### src/rtl/instr_encoder_loader.sv
// Instruction encoder / IMEM loader.
// Encodes decoded instruction fields into RV32I words, buffers them in a small FIFO and
// writes them to consecutive IMEM word addresses starting at a latched base address.
module instr_encoder_loader #(
    parameter int unsigned DEPTH      = 4,
    parameter int unsigned ADDR_WIDTH = 12
) (
    input  logic                  clk_i,
    input  logic                  rst_ni,
    input  logic                  start_i,
    input  logic [ADDR_WIDTH-1:0] base_i,
    input  logic                  valid_i,
    output logic                  ready_o,
    input  logic                  last_i,
    input  logic [2:0]            class_i,
    input  logic [2:0]            alu_i,
    input  logic [2:0]            funct3_i,
    input  logic [4:0]            rd_i,
    input  logic [4:0]            rs1_i,
    input  logic [4:0]            rs2_i,
    input  logic [31:0]           imm_i,
    output logic                  we_o,
    output logic [ADDR_WIDTH-1:0] addr_o,
    output logic [31:0]           wdata_o,
    input  logic                  wr_ready_i,
    output logic                  busy_o,
    output logic                  done_o,
    output logic                  err_o
);

    localparam int unsigned PtrW = $clog2(DEPTH);
    localparam int unsigned CntW = PtrW + 1;

    localparam logic [2:0] ClsR      = 3'd0;
    localparam logic [2:0] ClsIArith = 3'd1;
    localparam logic [2:0] ClsLoad   = 3'd2;
    localparam logic [2:0] ClsStore  = 3'd3;
    localparam logic [2:0] ClsBranch = 3'd4;
    localparam logic [2:0] ClsJal    = 3'd5;
    localparam logic [2:0] ClsJalr   = 3'd6;
    localparam logic [2:0] ClsLui    = 3'd7;

    localparam logic [2:0] AluAdd = 3'b000;
    localparam logic [2:0] AluSub = 3'b001;
    localparam logic [2:0] AluAnd = 3'b010;
    localparam logic [2:0] AluOr  = 3'b011;
    localparam logic [2:0] AluSlt = 3'b101;
    localparam logic [2:0] AluSll = 3'b110;

    localparam logic [6:0] OpcR      = 7'b0110011;
    localparam logic [6:0] OpcImm    = 7'b0010011;
    localparam logic [6:0] OpcLoad   = 7'b0000011;
    localparam logic [6:0] OpcStore  = 7'b0100011;
    localparam logic [6:0] OpcBranch = 7'b1100011;
    localparam logic [6:0] OpcJal    = 7'b1101111;
    localparam logic [6:0] OpcJalr   = 7'b1100111;
    localparam logic [6:0] OpcLui    = 7'b0110111;

    typedef enum logic [1:0] {StIdle, StRun, StDrain, StDone} state_e;

    state_e                state_q, state_d;
    logic [ADDR_WIDTH-1:0] addr_q;
    logic                  err_q;
    logic [31:0]           mem_q [DEPTH];
    logic [PtrW-1:0]       wr_ptr_q, rd_ptr_q;
    logic [CntW-1:0]       count_q, count_d;

    logic        alu_ok;
    logic [2:0]  alu_f3;
    logic        enc_ok;
    logic [31:0] enc_word;
    logic        fits12, fits13, fits21;
    logic        fifo_full, fifo_empty;
    logic        accept, push, pop, start_ok;

    // Low address bits are forced to zero, so they never reach any logic.
    logic unused_base;
    assign unused_base = ^base_i[1:0];

    // Sign-extension checks: all bits above the field's sign bit must match it.
    assign fits12 = (imm_i[31:11] == '0) | (imm_i[31:11] == '1);
    assign fits13 = (imm_i[31:12] == '0) | (imm_i[31:12] == '1);
    assign fits21 = (imm_i[31:20] == '0) | (imm_i[31:20] == '1);

    // Map the ALUControl-style op onto an RV32I funct3 and flag unsupported ops.
    always_comb begin
        alu_ok = 1'b1;
        alu_f3 = 3'b000;
        case (alu_i)
            AluAdd, AluSub: alu_f3 = 3'b000;
            AluAnd:         alu_f3 = 3'b111;
            AluOr:          alu_f3 = 3'b110;
            AluSlt:         alu_f3 = 3'b010;
            AluSll:         alu_f3 = 3'b001;
            default:        alu_ok = 1'b0;
        endcase
    end

    // Build the instruction word and decide whether it is encodable.
    always_comb begin
        enc_ok   = 1'b1;
        enc_word = '0;
        case (class_i)
            ClsR: begin
                enc_ok   = alu_ok;
                enc_word = {(alu_i == AluSub) ? 7'b0100000 : 7'b0000000,
                            rs2_i, rs1_i, alu_f3, rd_i, OpcR};
            end
            ClsIArith: begin
                if (alu_i == AluSll) begin
                    enc_ok   = (imm_i[31:5] == '0);
                    enc_word = {7'b0000000, imm_i[4:0], rs1_i, alu_f3, rd_i, OpcImm};
                end else begin
                    enc_ok   = alu_ok & (alu_i != AluSub) & fits12;
                    enc_word = {imm_i[11:0], rs1_i, alu_f3, rd_i, OpcImm};
                end
            end
            ClsLoad: begin
                enc_ok   = fits12;
                enc_word = {imm_i[11:0], rs1_i, funct3_i, rd_i, OpcLoad};
            end
            ClsStore: begin
                enc_ok   = fits12;
                enc_word = {imm_i[11:5], rs2_i, rs1_i, funct3_i, imm_i[4:0], OpcStore};
            end
            ClsBranch: begin
                enc_ok   = fits13 & ~imm_i[0];
                enc_word = {imm_i[12], imm_i[10:5], rs2_i, rs1_i, funct3_i,
                            imm_i[4:1], imm_i[11], OpcBranch};
            end
            ClsJal: begin
                enc_ok   = fits21 & ~imm_i[0];
                enc_word = {imm_i[20], imm_i[10:1], imm_i[11], imm_i[19:12], rd_i, OpcJal};
            end
            ClsJalr: begin
                enc_ok   = fits12;
                enc_word = {imm_i[11:0], rs1_i, 3'b000, rd_i, OpcJalr};
            end
            ClsLui: begin
                enc_ok   = (imm_i[11:0] == '0);
                enc_word = {imm_i[31:12], rd_i, OpcLui};
            end
            default: ;
        endcase
    end

    assign fifo_full  = (count_q == CntW'(DEPTH));
    assign fifo_empty = (count_q == '0);

    assign ready_o  = (state_q == StRun) & ~fifo_full;
    assign accept   = valid_i & ready_o;
    // Rejected instructions are still consumed, they just never reach the FIFO.
    assign push     = accept & enc_ok;
    assign we_o     = ~fifo_empty;
    assign pop      = we_o & wr_ready_i;
    assign start_ok = start_i & ((state_q == StIdle) | (state_q == StDone));

    assign addr_o  = addr_q;
    assign wdata_o = fifo_empty ? 32'h0 : mem_q[rd_ptr_q];
    assign busy_o  = (state_q == StRun) | (state_q == StDrain);
    assign done_o  = (state_q == StDone);
    assign err_o   = err_q;

    // Next-state logic for the load sequence.
    always_comb begin
        state_d = state_q;
        case (state_q)
            StIdle:  if (start_ok) state_d = StRun;
            StRun:   if (accept && last_i) state_d = StDrain;
            StDrain: if (fifo_empty) state_d = StDone;
            StDone:  if (start_ok) state_d = StRun;
            default: state_d = StIdle;
        endcase
    end

    // FIFO occupancy after this cycle's push/pop.
    always_comb begin
        count_d = count_q;
        case ({push, pop})
            2'b10:   count_d = count_q + CntW'(1);
            2'b01:   count_d = count_q - CntW'(1);
            default: count_d = count_q;
        endcase
    end

    // State, address, sticky error and FIFO pointer registers.
    always_ff @(posedge clk_i or negedge rst_ni) begin
        if (!rst_ni) begin
            state_q  <= StIdle;
            addr_q   <= '0;
            err_q    <= 1'b0;
            wr_ptr_q <= '0;
            rd_ptr_q <= '0;
            count_q  <= '0;
        end else begin
            state_q <= state_d;
            count_q <= count_d;
            if (push) wr_ptr_q <= wr_ptr_q + PtrW'(1);
            if (pop)  rd_ptr_q <= rd_ptr_q + PtrW'(1);
            if (start_ok) begin
                addr_q <= {base_i[ADDR_WIDTH-1:2], 2'b00};
            end else if (pop) begin
                addr_q <= addr_q + ADDR_WIDTH'(4);
            end
            if (start_ok) begin
                err_q <= 1'b0;
            end else if (accept && !enc_ok) begin
                err_q <= 1'b1;
            end
        end
    end

    // FIFO storage; contents are only meaningful between the pointers, so no reset.
    always_ff @(posedge clk_i) begin
        if (push) mem_q[wr_ptr_q] <= enc_word;
    end

endmodule

### config.mk
export PLATFORM = asap7
export DESIGN_NAME = instr_encoder_loader
export DESIGN_NICKNAME = d
export VERILOG_FILES = /design/src/rtl/instr_encoder_loader.sv
export SDC_FILE = /design/constraint.sdc
export NUM_CORES = 1
export LEC_CHECK = 0
export ABC_AREA = 1
export BUFFER_PORTS_ARGS = -buffer_cell BUFx2_ASAP7_75t_R
export CORE_ASPECT_RATIO = 1.25
export CORE_MARGIN = 1.2
export CORE_UTILIZATION = 60
export CORNER = TC
export CTS_BUF_LIST = BUFx8_ASAP7_75t_R
export DETAILED_ROUTE_END_ITERATION = 12
export PLACE_DENSITY = 0.84
export SETUP_SLACK_MARGIN = 5.0
export SLEW_MARGIN = 40
export SYNTH_ARGS = -nofsm -noshare
export SYNTH_HDL_FRONTEND = slang
export SYNTH_SLANG_ARGS = --single-unit
### constraint.sdc
# times in ps, capacitances in fF
create_clock -name clk_i -period 740 [get_ports clk_i]
set_input_delay 37 -clock clk_i [delete_from_list [all_inputs] [get_ports clk_i]]
set_output_delay 37 -clock clk_i [all_outputs]
set_load 0.5 [all_outputs]
== After elaboration in Yosys (flattened, before gate mapping) ==
Memories as Yosys holds them, arrays and structs flattened.
Cells that the tools add are included.

* Flip-flop bits (word level): 22
* RAM bits: 128
* Output and inout bits: 49
* Logic and storage cells: 92
* Memories kept: 1

{| class="wikitable"
|+ Memories
! memory !! words !! width !! rd ports !! clocked after Yosys merged registers in !! wr ports !! line !! text
|-
| mem_q || 4 || 32 || 1 || 0 || 1 || 64 || <nowiki>logic [31:0] mem_q [DEPTH];</nowiki>
|}

* Add/sub/neg operators: 5
* Equality and inequality tests: 25
* Mux-type cells: 19
* Bitwise operators: 17
* Reduce and logical (&&, ||, !) cells: 19

{| class="wikitable"
|+ Operators with widths
! cell !! count
|-
| $pmux 32 s8 || 1
|-
| $mux 32 || 2
|-
| $logic_not 27->1 || 1
|-
| $logic_not 12->1 || 2
|-
| $mux 12 || 2
|-
| $eq 21x21->1 const B || 1
|-
| $eq 3x3->1 const B || 7
|-
| $logic_not 21->1 || 1
|-
| $eq 20x20->1 const B || 1
|-
| $logic_not 20->1 || 1
|-
| $add 12x3->12 const B || 1
|-
| $eq 12x12->1 const B || 1
|-
| $eq 3x2->1 const B || 4
|-
| $pmux 3 s4 || 1
|-
| $and 1x1->1 || 9
|-
| $logic_not 3->1 || 3
|-
| $eq 2x2->1 const B || 3
|-
| $eq 3x1->1 const B || 2
|-
| $mux 1 || 6
|-
| $mux 2 || 3
|-
| $mux 6 || 1
|-
| $pmux 1 s6 || 1
|-
| $pmux 2 s3 || 1
|-
| $pmux 3 s2 || 1
|-
| other kinds (17) || 29
|}

== Longest topological paths before layout ==
Gate-level depths: netlist (run 1).

* Depth after elaboration: 11
* Mapped depth: 14

== Worst setup path after synthesis (run 1) ==
No wires, ideal clock.

* Path kind: in2reg
* From: input port imm_i[25]
* To: memory mem_q[1][3]
* Arrival time: 304.6 ps
* Data required time: 721.5 ps
* Slack: 416.8 ps
* Cell stages on the path: 14
* Path buffers: 3
* Cells stage by stage: BUFx2 > NOR2x1 > NAND2x1 > NOR2x1 > NAND2x1 > NOR2x1 > OAI21x1 > INVx1 > OAI21x1 > NOR2x1 > BUFx6f > NAND2x2 > BUFx12f > OA21x2

* Longest elaborated chain between the ends: 8
* Elaborated cells on any way between the ends: 18

{| class="wikitable"
|+ RTL lines
! item !! line !! text
|-
| start: declaration || 21 || <nowiki>input logic [31:0] imm_i,</nowiki>
|-
| $eq 21x21->1 or $logic_not 21->1 (tied branches) || 81 || <nowiki>assign fits12 = (imm_i[31:11] == '0) | (imm_i[31:11] == '1);</nowiki>
|-
| $or 1x1->1 || 81 ||
|-
| $and 1x1->1 || 114 || <nowiki>enc_ok = alu_ok & (alu_i != AluSub) & fits12;</nowiki>
|-
| $mux 1 || 110 || <nowiki>if (alu_i == AluSll) begin</nowiki>
|-
| $pmux 1 s6 (*) || 103 || <nowiki>case (class_i)</nowiki>
|-
| $and 1x1->1 (*) || 153 || <nowiki>assign push = accept & enc_ok;</nowiki>
|-
| $mux 1 (*) || 215 || <nowiki>if (push) mem_q[wr_ptr_q] <= enc_word;</nowiki>
|-
| $mux 1 (not written as such) (*) || 215 ||
|-
| end: declaration || 64 ||
|}

Mark *: on every way between the ends. The rest lies on a longest branch, timed or not.

== Final worst setup path (run 1) ==
* From: input port class_i[2]
* To: memory mem_q[1][3]

* Longest elaborated chain between the ends: 6
* Elaborated cells on any way between the ends: 14

{| class="wikitable"
|+ RTL lines
! item !! line !! text
|-
| start: declaration || 15 || <nowiki>input logic [2:0] class_i,</nowiki>
|-
| $eq 3x3->1 or $eq 3x2->1 (tied branches) || 103 ||
|-
| $reduce_or 3->1 (no source line) || - ||
|-
| $pmux 1 s6 || 103 ||
|-
| $and 1x1->1 || 153 ||
|-
| $mux 1 || 215 ||
|-
| $mux 1 (not written as such) || 215 ||
|}

Parallel ways exist; a longest one is shown, timed or not.

==> impl_metrics.csv, run 1 <==
group,metric,value,unit
outcome,outcome,"finished, final reports clean",
pwr,power_density,9130,mW/mm2
critical_path,worstPathRequired,788,ps
clock_tree,cts.sinks,140,
detailed_routing,drt_wl_total,2530,um
synthesis,synth_area_per_cell,0.126,um2
critical_path,critPathLaunchType,"primary input",
sta,finalHoldViolations,0,
finish,area_growth,12.5,%
detailed_routing,route.detailed.drc,0,
sta,tns,0,ps
global_routing,use_m2,25.0,%
synthesis,synth_common_cells,"262 x AO21x1, 121 x OAI21x1, 120 x DFFHQNx1, 62 x INVx1, 61 x NOR2x1",
sta,max_slew_margin,44.3,%
floorplanning,rows,57,
global_routing,grtUsageTotal,11.5,%
synthesis,netlist_area,117,um2
synthesis,async_flop_share,14.3,%
finish,n_antenna_cell,0,
critical_path,worst-path-max-fanout,14,
sta,hold_ws,6.80,ps
detailed_routing,routed_via_density,7.57,
sta,fmax,2240,MHz
detailed_routing,ant_nets,0,
synthesis,synth.most_common_cell,"AO21x1",
synthesis,synthCells,928,
min_path,hp-start,"imm_i[7]",
floorplanning,dieArea,268,um2
critical_path,crit_arrival,495,ps
synthesis,synth_top_area_share,30.0,%
detailed_routing,drt_iter0_drc,191,
global_routing,grt_first_pass_wirelength,4010,um
clock_tree,clk_pin_slew_worst_paths,17,ps
floorplanning,die_h,18,um
pwr,power.total,1.20,mW
critical_path,crit_slowest_cell,"NOR2x1",
clock_tree,cts_setup_buffers,0,
floorplanning,die_w,14.9,um
pwr,p_leak,106,nW
global_routing,use_m4,3.20,%
finish,post-route-util,68.7,%
finish,design_area,131,um2
sta,drv_slew,0,
finish,drive_above_1_share,21.3,%
detailed_routing,drt-pass1-iter-count,4,
sta,tightestPinTransition,178,ps
sta,clock_skew,4.10,ps
critical_path,r2r-start,"count_q[1]",
clock_tree,insertion_delay,63,ps
clock_tree,clk_path_buf_depth,2,
detailed_routing,route.vias.total,8814,
global_routing,overflow,0,
place,dp_hpwl,1800,um
critical_path,critical-path-max-stage-delay,61,ps
floorplanning,fp.coreArea,191,um2
clock_tree,cts_root_buffer,"BUFx8",
sta,grt_setup_unrepaired,"false",
global_routing,use_m3,24.6,%
clock_tree,cts_resized,0,
global_routing,grt_pass1_vias,8166,
synthesis,synth_cell_types,34,
critical_path,crit_top_cell,"NAND2x1",
critical_path,end_kind,"register",
sta,final-setup-viol-count,0,
place,gp_congestion,0.563,
place,placed_cell_area,127,um2
synthesis,synth-seq-cells,140,
pwr,peakVddDrop,3.96,mV
finish,final_nets,1111,
flow_run,cap_violations,0,
clock_tree,cts.htree.levels,4,
clock_tree,cts_tree,"done",
floorplanning,initial_core_util,61.1,%
place,port_buffers,118,
global_routing,grt_max_degree,114,
synthesis,yosysSeqAreaShare,36.4,%
global_routing,grt.busiest_layer,"M2",
synthesis,ys_warn_count,1,
clock_tree,cts-buffers-inserted,17,
critical_path,path_cells,"BUFx2, INVx1, NOR2x1, INVx1, NAND2x1, AOI21x1, NAND2x1, OAI21x1, NOR2x1, NAND2x2, BUFx12, BUFx10, NAND2x1, OA21x2",
critical_path,cp-startpoint,"class_i[2]",
synthesis,synthTopCellsByArea,"DFFHQNx1 30%, AO21x1 20%, OAI21x1 12%",
sta,finalCritPeriodShare,60.4,%
synthesis,yosys.area.top_type,"DFFHQNx1",
critical_path,worstSetupPathType,"in2reg",
floorplanning,io_pins,123,
synthesis,synth_ff_type,"DFFHQNx1",
detailed_routing,wire_per_inst,2.17,um
min_path,hp-class,"in2reg",
sta,finalCriticalPeriod,447,ps
-- cell usage in the layout, fill, tap and decap left out, types with 6 or more instances in the layout --
master	instances
AO21x1	262
BUFx2	124
OAI21x1	121
DFFHQNx1	120
INVx1	63
NOR2x1	61
NAND2x1	57
AOI21x1	45
DFFASRHQNx1	20
TIEHIx1	20
BUFx8	17
OA21x2	16
AND3x1	15
AND2x2	13
AOI22x1	10
BUFx6f	10
AOI221x1	6
AO32x1	6
-- metrics by stage --
step                      instances  setup slack, ps
after floorplan                 948              417
final                          1164              293
after detailed placement       1126              233
after CTS                      1164              297
after global placement         1111              239
after global routing           1164              278
-- routing by layer --
layer	wire length [um]	part of all wire [%]	vias up
M7	0	0	-
M6	0	0	0
M5	77	3.0	2
M4	316	13	81
M3	1290	51	601
M2	841	33	4733
M1	-	-	3397
-- kinds of logic (layout without fill, tap and decap cells) --
group | after synthesis | after routing | share of synthesized area (%)
buf+inv | 138 | 240 | 7.83
flops | 140 | 140 | 36.4
compound gates | 472 | 472 | 41.2
simple gates | 170 | 170 | 13.6
other cells | 2 | 22 | 0.0749
xor+xnor | 6 | 6 | 0.824
-- flip-flops by register name, indices dropped and copies added (netlist names) --
register / cells
mem_q: 120
state_q: 2
err_o: 1
count_q: 3
wr_ptr_q: 2
addr_o: 10
rd_ptr_q: 2
-- path summary, 6_finish.rpt --
check,end,slack [ps],cells past startpoint
min,mem_q[0][27],7,3
max reg2reg,mem_q[1][3],308,11
max in group asynchronous,addr_o[6],655,5
min in group asynchronous,addr_o[8],19,4
min reg2reg,mem_q[0][27],62,2
max,mem_q[1][3],293,14
-- critical path, delay by kind of cell --
family | cells | cell delay, ps
AND/OR/NAND/NOR | 6 | 217
buffers and inverters | 5 | 171
AO/OA/AOI/OAI | 3 | 56
-- timing repair --
item / 4_1_cts / 5_1_grt
endpoints found under the hold margin: 22 / 0
hold buffers: 6 / 0
setup endpoints to repair: 0 / 0
-- power by group --
| part | switching, mW | internal (mW) | total, mW |
|---|---|---|---|
| registers | 0.0511 | 0.372 | 0.423 |
| clock network | 0.0917 | 0.0867 | 0.178 |
| logic | 0.307 | 0.291 | 0.598 |
-- cell type report --
class                   count  area (um2)
multi-input cells         648        65.0
fillers                   990        59.8
flip-flops and latches    140        42.6
repair buffers            145        12.3
well taps                 114        3.32
clock buffers              17        2.97
inverters                  63        2.80
clock inverters            15        1.43
tie cells                  22       0.962
Note: power is estimated with default switching activity, not from simulation.
==> inputs of run 2 (changes only) <==
- clock period: 740 -> 420 ps (I/O delays scaled with it)
==> impl_metrics.csv, run 2 (synthesis gave the netlist of run 1 again) <==
group,metric,value,unit
clock_tree,ctsHoldBuffers,26,
critical_path,critPathLaunchType,"register",
global_routing,grt_pass1_vias,8137,
pwr,p_leak,106,nW
sta,fmax,2700,MHz
pwr,swShare,37.4,%
clock_tree,cts_root_buffer,"BUFx8",
detailed_routing,route.detailed.drc,0,
finish,final_nets,1136,
detailed_routing,wire_per_inst,2.09,um
place,port_buffers,118,
pwr,power_density,15800,mW/mm2
global_routing,grt_first_pass_wirelength,4010,um
critical_path,r2r-start,"count_q[1]",
finish,fill_cells,1017,
critical_path,crit_arrival,415,ps
finish,design_area,132,um2
detailed_routing,routed_via_density,7.40,
detailed_routing,drt_wl_total,2490,um
global_routing,overflow,0,
sta,tns,0,ps
critical_path,worst-path-max-fanout,17,
floorplanning,io_pins,123,
clock_tree,cts.htree.levels,4,
sta,clock_skew,4.18,ps
finish,area_growth,13.4,%
clock_tree,cts_setup_buffers,0,
pwr,clkPwrFrac,14.9,%
pwr,seqPwrFrac,35.6,%
clock_tree,cts-buffers-inserted,17,
finish,n_antenna_cell,0,
finish,stdcell_count,1189,
finish,largest_reg_flops,120,
detailed_routing,ant_nets,0,
detailed_routing,drt-pass1-iter-count,4,
sta,max_slew_margin,50.5,%
global_routing,grt_max_degree,113,
clock_tree,clk_pin_slew_worst_paths,16,ps
critical_path,cp-startpoint,"count_q[1]",
clock_tree,cts.sinks,140,
sta,grt_setup_unrepaired,"false",
detailed_routing,drt_iter0_drc,167,
pwr,cellInternalPower,1.31,mW
place,gp_congestion,0.558,
outcome,outcome,"finished, final reports clean",
finish,final_cell_mix,"262 x AO21x1, 146 x BUFx2, 121 x OAI21x1, 120 x DFFHQNx1, 63 x INVx1",
floorplanning,die_h,18,um
critical_path,end_kind,"register",
detailed_routing,route.vias.total,8804,
pwr,p_switching,785,uW
pwr,peakVddDrop,5.74,mV
finish,largest_register,"mem_q",
flow_run,cap_violations,0,
clock_tree,cts_resized,0,
finish,final_common_cell,"AO21x1",
clock_tree,clk_path_buf_depth,2,
critical_path,worstPathRequired,465,ps
finish,drive_above_1_share,23.2,%
place,placed_cell_area,126,um2
floorplanning,initial_core_util,61.1,%
sta,finalCriticalPeriod,370,ps
sta,final-setup-viol-count,0,
critical_path,worstSetupPathType,"reg2reg",
place,dp_cells,1129,
clock_tree,insertion_delay,63,ps
pwr,combPwrFrac,49.5,%
global_routing,grtUsageTotal,11.4,%
place,dp_hpwl,1790,um
floorplanning,rows,57,
sta,finalCritPeriodShare,88.2,%
finish,post-route-util,69.3,%
floorplanning,die_w,14.9,um
floorplanning,fp.coreArea,191,um2
sta,drv_slew,0,
clock_tree,cts_tree,"done",
floorplanning,dieArea,268,um2
min_path,hp-start,"rs1_i[2]",
sta,tightestPinTransition,159,ps
min_path,hp-class,"in2reg",
sta,finalHoldViolations,0,
==> run 2: cell types whose count changed in the layout (fill, tap and decap cells not counted), moves of 5 or more <==
cell	before	now
BUFx2	124	146
BUFx3	5	16
BUFx12	5	0
BUFx6f	10	5
==> run 2: through the flow <==
| step | power (mW) | hold slack, ps | setup WS (ps) |
|---|---|---|---|
| finish | 2.10 | 0.593 | 49.7 |
| CTS | 2.11 | 0.510 | 49.4 |
| detailed placement | 1.80 | 36.1 | 31.6 |
| floorplan | 1.58 | -0.163 | 103 |
| global route | 2.18 | 0.149 | 34.6 |
| global placement | 1.77 | 36.4 | 35.2 |
==> run 2: final timing paths <==
check | to | depth (start not counted) | slack [ps]
min | mem_q[2][17] | 3 | 0.6
max in group asynchronous | addr_o[11] | 4 | 380
min in group asynchronous | addr_o[10] | 4 | 12
max reg2reg | mem_q[1][31] | 10 | 50
min reg2reg | addr_o[3] | 1 | 62
max | mem_q[1][31] | 10 | 50
==> run 2: worst max-delay path, cell delays in order (launching register included) <==
cell         delay [ps]
DFFASRHQNx1          75
AND2x2               36
INVx1                15
OA21x2               25
AND2x2               29
INVx1                18
NOR2x1               26
BUFx6f               29
NAND2x2              33
BUFx3                45
OAI21x1              16
==> run 2: cell type report <==
class                      count  area, um2  share of cell area (%)
multi-input combinational    648       65.0                    49.1
sequential                   140       42.6                    32.1
clock inverter                15       1.24                   0.935
timing repair buffer         170       13.6                    10.3
clock buffer                  17       2.97                    2.24
inverter                      63       2.78                    2.10
tie                           22      0.962                   0.726
tap                          114       3.32                    2.51
==> run 2: power by group through the flow <==
stage	clock [mW]	sequential, mW	combinational (mW)
global placement	0	0.758	1.02
CTS	0.314	0.746	1.04
detailed placement	0	0.762	1.04
finish	0.314	0.746	1.04
floorplan	0	0.750	0.832
global route	0.326	0.756	1.10
==> run 2: per-layer routing <==
layer / wire length, um / vias up / part of all wire, % / GRT usage [%]
M4: 293 / 58 / 12 / 3.73
M3: 1300 / 558 / 52 / 24.6
M5: 52 / 0 / 2.1 / 2.14
M6: 0 / 0 / 0 / 0
M2: 842 / 4741 / 34 / 24.9
M1: - / 3447 / - / -
M7: 0 / - / 0 / 0
==> inputs of run 3 (changes only) <==
- REMOVE_ABC_BUFFERS: unset -> 1
==> impl_metrics.csv, run 3 (synthesis gave the netlist of run 1 again) <==
group,metric,value,unit
outcome,outcome,"finished, final reports clean",
flow_run,cap_violations,0,
sta,clock_skew,4.14,ps
sta,final-setup-viol-count,0,
clock_tree,cts_setup_buffers,0,
pwr,combPwrFrac,49.3,%
detailed_routing,route.vias.total,9043,
clock_tree,cts.sinks,140,
sta,drv_slew,0,
clock_tree,insertion_delay,63,ps
place,dp_hpwl,1830,um
critical_path,worstPathRequired,466,ps
finish,final_nets,1139,
critical_path,cp-startpoint,"count_q[1]",
critical_path,critical-path-max-stage-delay,75,ps
clock_tree,cts.htree.levels,4,
floorplanning,die_h,18,um
critical_path,end_kind,"register",
sta,finalCriticalPeriod,385,ps
place,gp_congestion,0.585,
detailed_routing,wl_m3,1370,um
finish,largest_reg_flops,120,
critical_path,regToRegEndpoint,"mem_q[2][13]",
critical_path,worstSetupPathType,"reg2reg",
detailed_routing,m4_length,345,um
sta,fmax,2590,MHz
min_path,hp-class,"in2reg",
finish,n_antenna_cell,0,
place,port_buffers,118,
pwr,p_leak,105,nW
critical_path,critPathLaunchType,"register",
global_routing,grt_pass1_vias,8329,
sta,finalHoldViolations,0,
pwr,cellInternalPower,1.31,mW
global_routing,overflow,0,
floorplanning,fp.coreArea,191,um2
pwr,swShare,37.8,%
pwr,power_density,16000,mW/mm2
floorplanning,die_w,14.9,um
critical_path,r2r_setup_slack,35,ps
sta,grt_setup_unrepaired,"false",
sta,tns,0,ps
finish,final_common_cell,"AO21x1",
sta,finalCritPeriodShare,91.8,%
detailed_routing,route.detailed.drc,0,
finish,area_growth,13.2,%
critical_path,crit_arrival,432,ps
finish,final_cell_mix,"262 x AO21x1, 149 x BUFx2, 121 x OAI21x1, 120 x DFFHQNx1, 62 x INVx1",
floorplanning,initial_core_util,61.1,%
clock_tree,cts-buffers-inserted,17,
detailed_routing,drt_iter0_drc,184,
floorplanning,rows,57,
floorplanning,dieArea,268,um2
pwr,peakVddDrop,5.82,mV
sta,hold_ws,3.01,ps
critical_path,crit_slowest_cell,"DFFASRHQNx1",
finish,largest_register,"mem_q",
pwr,p_switching,797,uW
sta,tightestPinTransition,167,ps
detailed_routing,drt_wl_total,2700,um
finish,drive_above_1_share,23.5,%
detailed_routing,dr.max_layer_used,"M5",
clock_tree,cts_root_buffer,"BUFx8",
critical_path,worst-path-max-fanout,22,
global_routing,grt_first_pass_wirelength,4200,um
sta,max_slew_margin,47.8,%
detailed_routing,drt-pass1-iter-count,4,
floorplanning,io_pins,123,
clock_tree,clk_path_buf_depth,2,
critical_path,crit_end,"mem_q[2][13]",
detailed_routing,drt-m2-wl,915,um
pwr,power.total,2.11,mW
detailed_routing,routed_via_density,7.59,
global_routing,grt_max_degree,97,
critical_path,path_cells,"AND2x2, INVx1, OA21x2, AND2x2, INVx1, NOR2x1, BUFx6f, NAND2x2, BUFx3, OAI21x1",
critical_path,ff2ff_path_depth,10,
clock_tree,cts_tree,"done",
detailed_routing,wire_per_inst,2.27,um
global_routing,grtUsageTotal,12.2,%
critical_path,r2r-start,"count_q[1]",
clock_tree,clk_pin_slew_worst_paths,18,ps
pwr,clkPwrFrac,15.3,%
pwr,seqPwrFrac,35.4,%
clock_tree,cts_resized,0,
finish,post-route-util,69.2,%
detailed_routing,ant_nets,0,
-- run 3: cell count changes in the layout (fill, tap and decap cells not counted), moves of 2 or more --
cell and change:
INVx4 +3, BUFx6f -3, BUFx2 +3, INVx5 -2, BUFx3 +5
-- run 3: cell type report --
class	count	area, um2
Fill cell	1009	59.0
Inverter	63	2.78
Tie cell	22	0.962
Timing Repair Buffer	173	13.2
Sequential cell	140	42.6
Tap cell	114	3.32
Multi-Input combinational cell	648	65.0
Clock inverter	14	1.18
Clock buffer	18	3.15
-- run 3: worst min path at each step --
stage | from | to | slack [ps] | cells after the start
after CTS | imm_i[10] | mem_q[2][30] | 0.6 | 3
after detailed placement | rst_ni | addr_o[9] | 37 | 1
after floorplan | rst_ni | addr_o[10] | -0.2 | 0
after global placement | rst_ni | addr_o[9] | 36 | 1
after global routing | imm_i[10] | mem_q[2][30] | 1 | 3
final | imm_i[2] | mem_q[0][22] | 3 | 3
-- run 3: worst max-delay path: cells and delay by family (launching register included) --
family                 cells  cell delay [ps]
AO/OA/AOI/OAI              2               41
flip-flops                 1               75
buffers and inverters      4              111
AND/OR/NAND/NOR            4              131
-- run 3: metal layers --
| metal | vias up | GRT usage, % |
|---|---|---|
| M1 | 3453 | - |
| M2 | 4876 | 27.2 |
| M3 | 630 | 26.1 |
| M4 | 84 | 2.99 |
| M5 | 0 | 2.97 |
| M6 | 0 | 0 |
| M7 | - | 0 |
-- run 3: repair_timing --
| action | CTS | global route |
|---|---|---|
| setup endpoints to repair | 0 | 0 |
| hold endpoints to repair | 76 | 3 |
| hold buffers | 30 | 1 |
-- run 3: power by group through the flow --
stage          Clock [mW]  Combinational (mW)  Sequential [mW]
2_1_floorplan           0               0.767            0.778
3_3_place_gp            0                1.03            0.758
3_5_place_dp            0                1.03            0.762
4_1_cts             0.323                1.04            0.747
5_1_grt             0.334                1.09            0.756
6_report            0.323                1.04            0.747
-- run 3: metrics by stage --
step | cells | area, um2 | setup WS, ps
4_1_cts | 1191 | 132 | 34.5
5_1_grt | 1192 | 132 | 17.7
3_5_place_dp | 1129 | 126 | 24.3
2_1_floorplan | 873 | 111 | -324
3_3_place_gp | 1129 | 126 | 29.5
6_report | 1192 | 132 | 34.6
